This run uses the ASAP7 PDK with modified .lib files. The gates' delay, capacitance and power values were changed, so the results differ from those of the original ASAP7. The other PDK files (.lef, .gds, wire RC) are unchanged.

**src/rtl/quant_code_gen.sv**
```systemverilog
// quant_code_gen: float32 scaled error to linear-quantization code with range check and run counters
module quant_code_gen #(
    parameter int QUANT_BITS = 16
) (
    input  logic                  clk,
    input  logic                  rst,
    input  logic                  in_valid,
    output logic                  in_ready,
    input  logic [31:0]           in_data,
    input  logic                  in_last,
    output logic                  out_valid,
    input  logic                  out_ready,
    output logic [QUANT_BITS-1:0] out_code,
    output logic                  out_unpred,
    output logic                  out_last,
    output logic [31:0]           pt_count,
    output logic [31:0]           unpred_count
);
    localparam int QB = QUANT_BITS;
    localparam logic [QB-1:0] R = {1'b1, {(QB-1){1'b0}}};

    logic          en, hs, clr;
    logic          v1, sign1, unpred1, last1;
    logic [4:0]    sh1;
    logic [23:0]   sig1;
    logic          v2, sign2, unpred2, last2;
    logic [QB:0]   m2;
    logic [7:0]    exp_in;
    logic          ovf;
    logic [QB-1:0] code;

    assign en       = !out_valid | out_ready;
    assign in_ready = en;
    assign hs       = out_valid & out_ready;
    assign exp_in   = in_data[30:23];

    // Range check and bias: magnitudes at or beyond R cannot be coded and map to 0
    always_comb begin
        ovf  = unpred2 | m2[QB] | m2[QB-1];
        code = ovf ? '0 : sign2 ? R - m2[QB-1:0] : R + m2[QB-1:0];
    end

    // Three pipeline stages advancing together on en; shift amount is 22-e so the
    // significand lands with one fraction bit left for the half-away rounding add
    always_ff @(posedge clk) begin
        if (rst) begin
            v1         <= 1'b0;
            v2         <= 1'b0;
            out_valid  <= 1'b0;
            out_code   <= '0;
            out_unpred <= 1'b0;
            out_last   <= 1'b0;
        end else if (en) begin
            v1         <= in_valid;
            sign1      <= in_data[31];
            unpred1    <= {1'b0, exp_in} >= 9'(126 + QB);
            sig1       <= exp_in <= 8'd125 ? 24'd0 : {1'b1, in_data[22:0]};
            sh1        <= 5'(8'd149 - exp_in);
            last1      <= in_last;
            v2         <= v1;
            sign2      <= sign1;
            unpred2    <= unpred1;
            m2         <= (QB+1)'(({1'b0, sig1 >> sh1} + 25'd1) >> 1);
            last2      <= last1;
            out_valid  <= v2;
            out_code   <= code;
            out_unpred <= ovf;
            out_last   <= last2;
        end
    end

    // Per-block counters: after a last-sample handshake the totals stay visible one
    // cycle, then restart from zero, counting any sample handed over in that cycle
    always_ff @(posedge clk) begin
        if (rst) begin
            pt_count     <= '0;
            unpred_count <= '0;
            clr          <= 1'b0;
        end else begin
            clr <= hs & out_last;
            if (clr) begin
                pt_count     <= {31'd0, hs};
                unpred_count <= {31'd0, hs & out_unpred};
            end else if (hs) begin
                pt_count     <= pt_count + 32'd1;
                unpred_count <= unpred_count + {31'd0, out_unpred & ~&unpred_count};
            end
        end
    end
endmodule

```
**config.mk**
```make
export PLATFORM = asap7
export DESIGN_NAME = quant_code_gen
export DESIGN_NICKNAME = d
export VERILOG_FILES = /design/src/rtl/quant_code_gen.sv
export SDC_FILE = /design/constraint.sdc
export NUM_CORES = 1
export LEC_CHECK = 0
export BUFFER_PORTS_ARGS = -buffer_cell BUFx2_ASAP7_75t_R
export CAP_MARGIN = 20
export CORE_ASPECT_RATIO = 1.4
export CORE_MARGIN = 1.5
export CORE_UTILIZATION = 40
export CORNER = TC
export CTS_BUF_LIST = BUFx16f_ASAP7_75t_R
export DETAILED_ROUTE_END_ITERATION = 7
export REMOVE_ABC_BUFFERS = 1
export SYNTH_ARGS = -nofsm -noshare
export SYNTH_HDL_FRONTEND = slang
export SYNTH_SLANG_ARGS = --single-unit
export TC_NLDM_LIB_FILES = /design/modified/asap7sc7p5t_AO_RVT_TT_nldm_211120.lib /design/modified/asap7sc7p5t_INVBUF_RVT_TT_nldm_220122.lib /design/modified/asap7sc7p5t_OA_RVT_TT_nldm_211120.lib /design/modified/asap7sc7p5t_SIMPLE_RVT_TT_nldm_211120.lib /design/modified/asap7sc7p5t_SEQ_RVT_TT_nldm_220123.lib
```
**constraint.sdc**
```tcl
# times in ps, capacitances in fF
create_clock -name clk -period 1810 [get_ports clk]
set_input_delay 543 -clock clk [delete_from_list [all_inputs] [get_ports clk]]
set_output_delay 543 -clock clk [all_outputs]
set_load 2 [all_outputs]
```
**asap7_excerpts/config.mk**
```make
# From asap7/config.mk (excerpt)
# A value set with ?= is a default, which the design's own settings replace.
export DONT_USE_CELLS          = *x1p*_ASAP7* *xp*_ASAP7*
export DONT_USE_CELLS          += SDF* ICG*
export IO_PLACER_H             ?= M4
export IO_PLACER_V             ?= M5
export MIN_ROUTING_LAYER       ?= M2
export MIN_CLK_ROUTING_LAYER   ?= M4
export MAX_ROUTING_LAYER       ?= M7
```
**asap7_excerpts/tech.lef**
```lef
# From asap7/lef/asap7_tech_1x_201209.lef (excerpt)
LAYER M1
  TYPE ROUTING ;
  DIRECTION VERTICAL ;
  PITCH 0.036 ;
  WIDTH 0.018 ;
END M1
LAYER M2
  TYPE ROUTING ;
  DIRECTION HORIZONTAL ;
  WIDTH 0.018 ;
  PITCH 0.045 0.036 ;
END M2
LAYER M3
  TYPE ROUTING ;
  DIRECTION VERTICAL ;
  PITCH 0.036 ;
  WIDTH 0.018 ;
END M3
LAYER M4
  TYPE ROUTING ;
  DIRECTION HORIZONTAL ;
  PITCH 0.048 ;
  WIDTH 0.024 ;
END M4
LAYER M5
  TYPE ROUTING ;
  DIRECTION VERTICAL ;
  PITCH 0.048 ;
  WIDTH 0.024 ;
END M5
LAYER M6
  TYPE ROUTING ;
  DIRECTION HORIZONTAL ;
  PITCH 0.064 ;
  WIDTH 0.032 ;
END M6
LAYER M7
  TYPE ROUTING ;
  DIRECTION VERTICAL ;
  PITCH 0.064 ;
  WIDTH 0.032 ;
  TYPE ROUTING ;
  DIRECTION VERTICAL ;
END M7
# From asap7/lef/asap7sc7p5t_28_R_1x_220121a.lef (excerpt)
SITE asap7sc7p5t
  CLASS CORE ;
  SIZE 0.054 BY 0.270 ;
END asap7sc7p5t
```
**asap7_excerpts/setRC.tcl**
```tcl
# From asap7/setRC.tcl (excerpt)
# kohm/um and fF/um, for estimates until the routed wires are extracted.
set_layer_rc -layer M2 -resistance 4.62311E-02 -capacitance 1.84542E-01
set_layer_rc -layer M3 -resistance 3.63251E-02 -capacitance 1.53955E-01
set_layer_rc -layer M4 -resistance 2.03083E-02 -capacitance 1.89434E-01
set_layer_rc -layer M5 -resistance 1.93005E-02 -capacitance 1.71593E-01
set_layer_rc -layer M6 -resistance 1.18619E-02 -capacitance 1.76146E-01
set_layer_rc -layer M7 -resistance 1.25311E-02 -capacitance 1.47030E-01
set_wire_rc -signal -resistance 3.23151E-02 -capacitance 1.73323E-01
set_wire_rc -clock -resistance 5.13971E-02 -capacitance 1.44549E-01
```
**asap7_excerpts/modified/cells.lib**
```liberty
/* modified .lib (not the original values) */
/* An excerpt, not the whole library; the values are the modified ones that the flow read. Cells:
   for some kinds of gate, the type with the most instances after synthesis. Some cells of the worst
   setup path after layout are included. Delay tables are given for some arcs of that path, cut to
   the rows and columns near its slews and loads. Further tables are examples, with their first few
   index points only. All files have the units and conditions of the first. Everything else is left
   out. */
/* /design/modified/asap7sc7p5t_AO_RVT_TT_nldm_211120.lib (modified) */
library (asap7sc7p5t_AO_RVT_TT_nldm_211120) {
  delay_model : table_lookup;
  capacitive_load_unit (1,ff);
  leakage_power_unit : "1pW";
  time_unit : "1ps";
  voltage_unit : "1V";
  nom_voltage : 0.7;
  lu_table_template (delay_template_7x7_x1) {
    variable_1 : input_net_transition;
    variable_2 : total_output_net_capacitance;
  }
  cell (AO21x1_ASAP7_75t_R) {
    area : 0.08748;
    leakage_power () {
      value : 74.0131;
    }
    pin (Y) {
      direction : output;
      function : "(A1 * A2) + (B)";
      timing () {
        related_pin : "A1";
        timing_sense : positive_unate;
        timing_type : combinational;
        cell_rise (delay_template_7x7_x1) {
          index_1 ("5, 10, 20");
          index_2 ("0.72, 1.44, 2.88");
          values ( \
            "20.0259, 23.9565, 31.0987", \
            "21.3566, 25.2852, 32.421", \
            "23.8008, 27.7337, 34.8839" \
          );
        }
      }
    }
    pin (A1) {
      direction : input;
      capacitance : 0.594947;
    }
    pin (A2) {
      direction : input;
      capacitance : 0.609921;
    }
    pin (B) {
      direction : input;
      capacitance : 0.610689;
    }
  }
}
/* /design/modified/asap7sc7p5t_INVBUF_RVT_TT_nldm_220122.lib (modified) */
library (asap7sc7p5t_INVBUF_RVT_TT_nldm_211120) {
  lu_table_template (delay_template_7x7_x1) {
    variable_1 : input_net_transition;
    variable_2 : total_output_net_capacitance;
  }
  power_lut_template (power_template_7x7_x1) {
    variable_1 : input_transition_time;
    variable_2 : total_output_net_capacitance;
  }
  cell (BUFx2_ASAP7_75t_R) {
    area : 0.0729;
    leakage_power () {
      value : 70.9415;
    }
    pin (Y) {
      direction : output;
      function : "A";
      timing () {
        related_pin : "A";
        timing_sense : positive_unate;
        timing_type : combinational;
        cell_fall (delay_template_7x7_x1) {
          index_1 ("5, 10, 20, 40, 80, 160, 320");
          index_2 ("1.44, 2.88, 5.76, 11.52");
          values ( \
            "19.5771, 22.8088, 28.3873, 38.6462", \
            "21.3636, 24.6182, 30.1974, 40.4568", \
            "25.2644, 28.4282, 33.9364, 44.304", \
            "32.0876, 35.4269, 41.028, 51.3288", \
            "41.4996, 45.0974, 50.9868, 61.3988", \
            "54.5294, 58.5171, 64.8332, 75.5083", \
            "71.8938, 76.5241, 83.5303, 94.7741" \
          );
        }
      }
    }
    pin (A) {
      direction : input;
      capacitance : 0.486194;
    }
  }
  cell (INVx1_ASAP7_75t_R) {
    area : 0.04374;
    leakage_power () {
      value : 25.5794;
    }
    pin (Y) {
      direction : output;
      function : "!A";
      timing () {
        related_pin : "A";
        timing_sense : negative_unate;
        timing_type : combinational;
        cell_fall (delay_template_7x7_x1) {
          index_1 ("80, 160");
          index_2 ("11.52, 23.04, 46.08");
          values ( \
            "110.899, 171.408, 292.608", \
            "150.171, 219.22, 340.517" \
          );
        }
      }
      internal_power () {
        related_pin : "A";
        rise_power (power_template_7x7_x1) {
          index_1 ("5, 10");
          index_2 ("0.72, 1.44, 2.88");
          values ( \
            "0.170206, 0.17466, 0.177668", \
            "0.162732, 0.166933, 0.16822" \
          );
        }
      }
    }
    pin (A) {
      direction : input;
      capacitance : 0.595131;
    }
  }
}
/* /design/modified/asap7sc7p5t_OA_RVT_TT_nldm_211120.lib (modified) */
library (asap7sc7p5t_OA_RVT_TT_nldm_211120) {
  lu_table_template (delay_template_7x7_x1) {
    variable_1 : input_net_transition;
    variable_2 : total_output_net_capacitance;
  }
  cell (OA211x2_ASAP7_75t_R) {
    area : 0.11664;
    leakage_power () {
      value : 80.8075;
    }
    pin (Y) {
      direction : output;
      function : "(A1 * B * C) + (A2 * B * C)";
      timing () {
        related_pin : "A1";
        timing_sense : positive_unate;
        timing_type : combinational;
        cell_rise (delay_template_7x7_x1) {
          index_1 ("5, 10");
          index_2 ("1.44, 2.88, 5.76");
          values ( \
            "34.1245, 39.5552, 48.6224", \
            "35.9522, 41.3897, 50.4461" \
          );
        }
      }
    }
    pin (A1) {
      direction : input;
      capacitance : 0.453926;
    }
    pin (A2) {
      direction : input;
      capacitance : 0.480724;
    }
    pin (B) {
      direction : input;
      capacitance : 0.366245;
    }
    pin (C) {
      direction : input;
      capacitance : 0.376142;
    }
  }
}
/* /design/modified/asap7sc7p5t_SIMPLE_RVT_TT_nldm_211120.lib (modified) */
library (asap7sc7p5t_SIMPLE_RVT_TT_nldm_211120) {
  lu_table_template (delay_template_7x7_x1) {
    variable_1 : input_net_transition;
    variable_2 : total_output_net_capacitance;
  }
  power_lut_template (power_template_7x7_x1) {
    variable_1 : input_transition_time;
    variable_2 : total_output_net_capacitance;
  }
  cell (AND2x2_ASAP7_75t_R) {
    area : 0.08748;
    leakage_power () {
      value : 73.3951;
    }
    pin (Y) {
      direction : output;
      function : "(A * B)";
      timing () {
        related_pin : "A";
        timing_sense : positive_unate;
        timing_type : combinational;
        cell_rise (delay_template_7x7_x1) {
          index_1 ("5, 10");
          index_2 ("1.44, 2.88, 5.76");
          values ( \
            "22.7611, 26.9582, 34.2503", \
            "24.1799, 28.3643, 35.6845" \
          );
        }
      }
    }
    pin (A) {
      direction : input;
      capacitance : 0.618657;
    }
    pin (B) {
      direction : input;
      capacitance : 0.673692;
    }
  }
  cell (NAND2x1_ASAP7_75t_R) {
    area : 0.08748;
    leakage_power () {
      value : 41.9683;
    }
    pin (Y) {
      direction : output;
      function : "(!A) + (!B)";
      timing () {
        related_pin : "A";
        timing_sense : negative_unate;
        timing_type : combinational;
        cell_rise (delay_template_7x7_x1) {
          index_1 ("5, 10");
          index_2 ("0.72, 1.44, 2.88");
          values ( \
            "16.7071, 21.4795, 30.7877", \
            "19.4689, 24.3979, 33.6751" \
          );
        }
      }
      internal_power () {
        related_pin : "B";
        rise_power (power_template_7x7_x1) {
          index_1 ("5, 10, 20");
          index_2 ("0.72, 1.44");
          values ( \
            "0.228796, 0.237897", \
            "0.219795, 0.226926", \
            "0.210891, 0.216316" \
          );
        }
      }
    }
    pin (A) {
      direction : input;
      capacitance : 1.00999;
    }
    pin (B) {
      direction : input;
      capacitance : 1.01014;
    }
  }
  cell (NOR2x1_ASAP7_75t_R) {
    area : 0.08748;
    leakage_power () {
      value : 32.0045;
    }
    pin (Y) {
      direction : output;
      function : "(!A * !B)";
      timing () {
        related_pin : "B";
        timing_sense : negative_unate;
        timing_type : combinational;
        cell_rise (delay_template_7x7_x1) {
          index_1 ("20, 40");
          index_2 ("5.76, 11.52, 23.04");
          values ( \
            "50.003, 84.0099, 151.827", \
            "59.9599, 94.0544, 161.927" \
          );
        }
      }
    }
    pin (A) {
      direction : input;
      capacitance : 1.13154;
    }
    pin (B) {
      direction : input;
      capacitance : 1.14941;
    }
  }
  cell (OR3x1_ASAP7_75t_R) {
    area : 0.08748;
    leakage_power () {
      value : 43.4661;
    }
    pin (Y) {
      direction : output;
      function : "(A) + (B) + (C)";
      timing () {
        related_pin : "A";
        timing_sense : positive_unate;
        timing_type : combinational;
        cell_rise (delay_template_7x7_x1) {
          index_1 ("5, 10, 20");
          index_2 ("0.72, 1.44");
          values ( \
            "15.5665, 19.147", \
            "17.5271, 21.1008", \
            "20.8908, 24.4732" \
          );
        }
      }
    }
    pin (A) {
      direction : input;
      capacitance : 0.585594;
    }
    pin (B) {
      direction : input;
      capacitance : 0.547531;
    }
    pin (C) {
      direction : input;
      capacitance : 0.547815;
    }
  }
  cell (XNOR2x2_ASAP7_75t_R) {
    area : 0.16038;
    leakage_power () {
      value : 137.191;
    }
    pin (Y) {
      direction : output;
      function : "(A * B) + (!A * !B)";
      timing () {
        related_pin : "A";
        timing_sense : positive_unate;
        timing_type : combinational;
        when : "B";
        cell_rise (delay_template_7x7_x1) {
          index_1 ("5, 10, 20");
          index_2 ("1.44, 2.88, 5.76");
          values ( \
            "30.6114, 35.7775, 44.6494", \
            "32.2254, 37.3909, 46.2645", \
            "35.3681, 40.5164, 49.357" \
          );
        }
      }
    }
    pin (A) {
      direction : input;
      capacitance : 0.84621;
    }
    pin (B) {
      direction : input;
      capacitance : 0.818103;
    }
  }
}
/* /design/modified/asap7sc7p5t_SEQ_RVT_TT_nldm_220123.lib (modified) */
library (asap7sc7p5t_SEQ_RVT_TT_nldm_220123) {
  lu_table_template (delay_template_7x7) {
    variable_1 : input_net_transition;
    variable_2 : total_output_net_capacitance;
  }
  power_lut_template (passive_power_template_7x1) {
    variable_1 : input_transition_time;
  }
  cell (DFFHQNx1_ASAP7_75t_R) {
    area : 0.2916;
    leakage_power () {
      value : 158.519;
    }
    pin (QN) {
      direction : output;
      function : "IQN";
      timing () {
        related_pin : "CLK";
        timing_sense : non_unate;
        timing_type : rising_edge;
        cell_rise (delay_template_7x7) {
          index_1 ("5, 10, 20");
          index_2 ("0.72, 1.44, 2.88");
          values ( \
            "51.5742, 56.9344, 65.6644", \
            "53.4724, 58.8387, 67.5706", \
            "57.0566, 62.4243, 71.1553" \
          );
        }
      }
    }
    pin (CLK) {
      direction : input;
      capacitance : 0.455747;
      internal_power () {
        when : "(!D * !QN)";
        fall_power (passive_power_template_7x1) {
          index_1 ("5, 10");
          values ( \
            "0.912401, 0.906944" \
          );
        }
      }
    }
    pin (D) {
      direction : input;
      capacitance : 0.536469;
    }
    ff (IQN,IQNN) {
      clocked_on : "CLK";
      next_state : "!D";
    }
  }
}
```
# results with the modified .lib
After elaboration in Yosys (flattened, before gate mapping)
Index checks and enable logic that the tools add are counted.
- register bits: 138
- bits in latches: 0
- memory bits (writable): 0
- memory bits (read-only): 0
- input port bits: 37
- output and inout port bits: 84
- logic and storage cells: 51
- memories kept: 0
- add/sub/neg operators: 6
- $mul: 0
- divide/modulo/power cells: 0
- order comparisons: 2
- equal/unequal tests: 0
- shift operators: 1
- muxes and demuxes: 7
- bitwise logic cells: 8
- reductions and logical operators: 6
- operators with widths (kind ; number):
    $add A32 B1 Y32 ; 1
    $add A32 B1 Y32 const B ; 1
    $mux W16 ; 2
    $reduce_and A32 Y1 ; 1
    $mux W24 ; 1
    $shr A24 B5 Y18 ; 1
    $add A18 B1 Y18 const B ; 1
    $add A16 B16 Y16 const A ; 1
    $sub A16 B16 Y16 const A ; 1
    $ge A8 B8 Y1 const B ; 1
    $le A8 B7 Y1 const B ; 1
    $sub A5 B5 Y5 const A ; 1
    $and A1 B1 Y1 ; 4
    $mux W1 ; 4
    $or A1 B1 Y1 ; 3
    $logic_not A1 Y1 ; 2
    $reduce_and A2 Y1 ; 1
    $reduce_bool A2 Y1 ; 1
    $reduce_or A2 Y1 ; 1
    $not A1 Y1 ; 1

Longest topological paths before layout
- depth after elaboration: 6
- depth in mapped cells: 12
- depth with buffers taken out: 8

Least setup slack after synthesis
Ideal clock, no wire load.
- path kind: in2out
- start: input port out_ready
- end: output port in_ready
- arrival time: 666.7 ps
- data required time: 1267.0 ps
- setup slack: 600.3 ps
- cell stages on the path: 3
- path buffers: 1
- path through: NOR2x1 INVx1 BUFx2
- cells in the longest elaborated chain, start to end: 1
- ends and longest elaborated chain (item ; RTL line ; text):
    start: declaration ; 12 ; input logic out_ready,
    $or A1 B1 Y1 ; 32 ; assign en = !out_valid | out_ready;
    end: declaration ; 8 ; output logic in_ready,
Every way passes these cells.

Worst setup path after layout
Same ends and word-level chain as after synthesis.

Cells and area after synthesis, for the excerpt's cell types
- cells by type (cell type ; number ; area (um^2)):
    DFFHQNx1 ; 138 ; 40.241
    INVx1 ; 125 ; 5.468
    NAND2x1 ; 61 ; 5.336
    BUFx2 ; 60 ; 4.374
    AND2x2 ; 58 ; 5.074
    OR3x1 ; 43 ; 3.762
    OA211x2 ; 39 ; 4.549
    XNOR2x2 ; 33 ; 5.293
    AO21x1 ; 31 ; 2.712
    NOR2x1 ; 25 ; 2.187
    types not in the excerpt (26) ; 308 ; 36.465
    total ; 921 ; 115.459

Cell delays on the worst setup path of the routed design
With extracted wires. A load is pins plus wire; the timer also models wire resistance, so a delay can differ from the table's value at that load.
- path kind: in2out
- input arrival: 543.0 ps
- arcs (cell type ; pins ; transitions ; wire delay to the input (ps) ; input transition (ps) ; fanout ; output load (fF) ; arc delay (ps) ; output arrival (ps)):
    BUFx2 ; A -> Y ; fall -> fall ; 0.1 ; 0.5 ; 5 ; 4.40 ; 23.8 ; 566.9
    NOR2x1 ; B -> Y ; fall -> rise ; 0.6 ; 21.6 ; 13 ; 10.70 ; 78.7 ; 646.2
    INVx1 ; A -> Y ; rise -> fall ; 0.9 ; 155.5 ; 14 ; 12.70 ; 153.4 ; 800.5
    BUFx2 ; A -> Y ; fall -> fall ; 3.9 ; 194.3 ; 1 ; 2.13 ; 60.2 ; 864.6
- arrival time: 864.8 ps
- data required time: 1267.0 ps
- setup slack: 402.2 ps

# results with the modified .lib
==> impl_metrics.ini <==
[logic_synthesis]
ys_types = 36
synthFlopType = DFFHQNx1
netlist_area_um2 = 115
synthXorXnorAreaFrac = 0.0542
yosysTopAreaCell = DFFHQNx1
yosys.area_share.simple = 0.254
postSynth.asyncResetShare = 0
yosys_warnings = 1
synth_fa_ha_area_frac = 0
synth-seq-area-share = 0.349
synth-compound-area-share = 0.256
syn_inst = 921
ys_ff_latch = 138
syn_avg_cell_area_um2 = 0.125
synth_top_area_frac = 0.349
synth_area_leaders = DFFHQNx1 35%, INVx1 4.7%, NAND2x1 4.6%
synth_comb_area_leader = compound AO/OA/AOI/OAI gates

[critical_path]
cp.required_ps = 1267
crit_path_frequent_cell = BUFx2
timing.rr.start = sh1[1]
end_kind = primary output
path_cells = BUFx2, NOR2x1, INVx1, BUFx2
arrival_ps = 865
slowest_delay_ps = 153
critPathKind = in2out
r2r_end = m2[8]
cp_max_fo = 14
cp-start-kind = primary input
worst_r2r_path_depth = 9
cpMaxStageDelayCell = INVx1
r2r_slack_ps = 1154

[floorplan]
core-area_um2 = 286
die_area_um2 = 401
io_pins = 121
die_w_um = 17.4
core.rowCount = 74
die_h_um = 23.1
initial_core_util = 0.404

[cts]
cts.repair.resized = 0
cts_setup_buffers = 0
cts_htree_levels = 4
cts_tree = done
hold_buffers = 0
clockBufferDepth = 2
insertion_delay_ps = 62
numCtsBuffers = 17
clock-sinks = 138
cts-root-buf = BUFx16f
path_clk_slew_ps = 12

[pwr]
p_per_area_nw_per_um2 = 3030
p_leak_nw = 65.7
p_int_uw = 318
power_uw = 398
p_sw_frac = 0.202
clock_power_share = 0.400
power.net_switching_uw = 80.3
pwr-share-seq = 0.418
vdd_drop_max_mv = 1.14
combinationalPowerShare = 0.182

[outcome]
outcome = completed

[timing]
slew_violations = 0
fmax_mhz = 710
setup_viol = 0
fin_tns_setup_ps = 0
finalHoldViolCount = 0
fin_crit_ps = 1408
tightest_slew_ps = 238
max_slew_margin = 0.258
fin_crit_sh = 0.778
skew_ps = 6.11
grt_setup_unrepaired = false

[cells_and_area]
multiInputGateArea_um2 = 65.2
fill_cells = 1531
nNetsFinal = 1043
layout_common_cells = 137 x DFFHQNx1, 125 x INVx1, 120 x BUFx2, 61 x NAND2x1, 58 x AND2x2
drive_gt1_frac = 0.357
layout.area.seq_um2 = 40.3
syn2layout_area_growth_pct = 13.7
final_common_cell = DFFHQNx1
insertedDiodeCount = 0

[run]
drv_cap = 0

[routing]
wl_m4_um = 163
routed_wl_um = 2350
firstDrtPassIters = 4
via_per_inst = 6.97
post_drt_wl_per_cell_um = 2.02
num_vias = 8132
drt_iter0_markers = 189
detail-route-antenna-nets = 0
wl_m3_um = 1210
drc = 0
wl_m2_um = 921
top_layer = M5

[worst_hold_path]
hold_path_depth = 1
holdPathEnd = out_valid
hold_start = v2
min-delay-path-class = reg2reg

[grt]
track_usage = 0.0710
grt_pass1_wl_um = 3720
grt_max_degree = 76
grt-ovfl-total = 0
first_global_vias = 7567

[placement]
hpwl_um = 1830
gp_congestion = 0.539
port_buffers = 120
==> power groups by stage <==
stage | Sequential (mW) | Clock, mW | Combinational [mW]
2_1_floorplan | 0.172 | 0 | 0.0591
3_3_place_gp | 0.170 | 0 | 0.0725
3_5_place_dp | 0.170 | 0 | 0.0728
4_1_cts | 0.166 | 0.160 | 0.0729
5_1_grt | 0.167 | 0.164 | 0.0760
6_report | 0.166 | 0.159 | 0.0725
==> synth_stat cells (5+ instances only) <==
| cell type | number |
|---|---|
| DFFHQNx1 | 138 |
| OR2x2 | 20 |
| OA33x2 | 5 |
| AOI211x1 | 23 |
| OR3x1 | 43 |
| NAND2x1 | 61 |
| NOR2x1 | 25 |
| OA211x2 | 39 |
| OR4x1 | 20 |
| XOR2x2 | 6 |
| AO22x1 | 29 |
| AND3x1 | 57 |
| AOI21x1 | 15 |
| AO21x1 | 31 |
| AND5x1 | 5 |
| AO32x1 | 14 |
| AND2x2 | 58 |
| XNOR2x2 | 33 |
| INVx1 | 125 |
| AND4x1 | 7 |
| BUFx2 | 60 |
| OR5x1 | 16 |
| OA21x2 | 32 |
| OAI21x1 | 31 |
==> worst max-delay path by stage <==
stage	from	end	slack, ps	depth (start not counted)
3_5_place_dp	out_ready	in_ready	398	4
5_1_grt	out_ready	in_ready	383	4
6_report	out_ready	in_ready	402	4
2_1_floorplan	out_ready	in_ready	528	2
4_1_cts	out_ready	in_ready	397	4
3_3_place_gp	out_ready	in_ready	404	4
==> logic make-up (layout without fill, tap and decap cells) <==
kind of cell | count (synthesis) | count (layout)
AO/OA/AOI/OAI | 238 | 238
XOR/XNOR | 39 | 39
buffers and inverters | 187 | 284
flip-flops | 138 | 138
AND/OR/NAND/NOR | 319 | 319
==> through the flow <==
stage                util  instance area [um^2]  setup WS (ps)  std cells  hold slack [ps]
floorplan               -                   111            528        859             60.6
global placement    0.436                   125            404       1135             62.8
detailed placement  0.436                   125            398       1135             63.4
CTS                 0.459                   131            397       1166             59.7
global route        0.459                   131            383       1166             61.5
finish              0.459                   131            402       1166             59.1
==> worst max-delay path: cells and delay by family <==
family | cells | cell delay, ps
buffers and inverters | 3 | 237
AND/OR/NAND/NOR | 1 | 79
==> layer usage <==
metal,vias up,global-route usage
M5,0,0.0213
M2,4376,0.150
M4,56,0.0214
M6,0,0
M1,3383,-
M3,317,0.151
M7,-,0
==> final cells by class <==
| type | instances | area share |
|---|---|---|
| flip-flops and latches | 138 | 0.307 |
| multi-input cells | 596 | 0.497 |
| clock inverters | 14 | 0.00800 |
| repair buffers | 128 | 0.0720 |
| clock buffers | 17 | 0.0416 |
| inverters | 125 | 0.0419 |
| well taps | 148 | 0.0329 |
==> registers in the layout, indices dropped and copies added (netlist names), 5 cells and up <==
| signal | flops |
|---|---|
| pt_count | 32 |
| sh1 | 5 |
| out_code | 16 |
| unpred_count | 32 |
| m2 | 17 |
| sig1 | 24 |
Power figures use the tool's default switching activity.
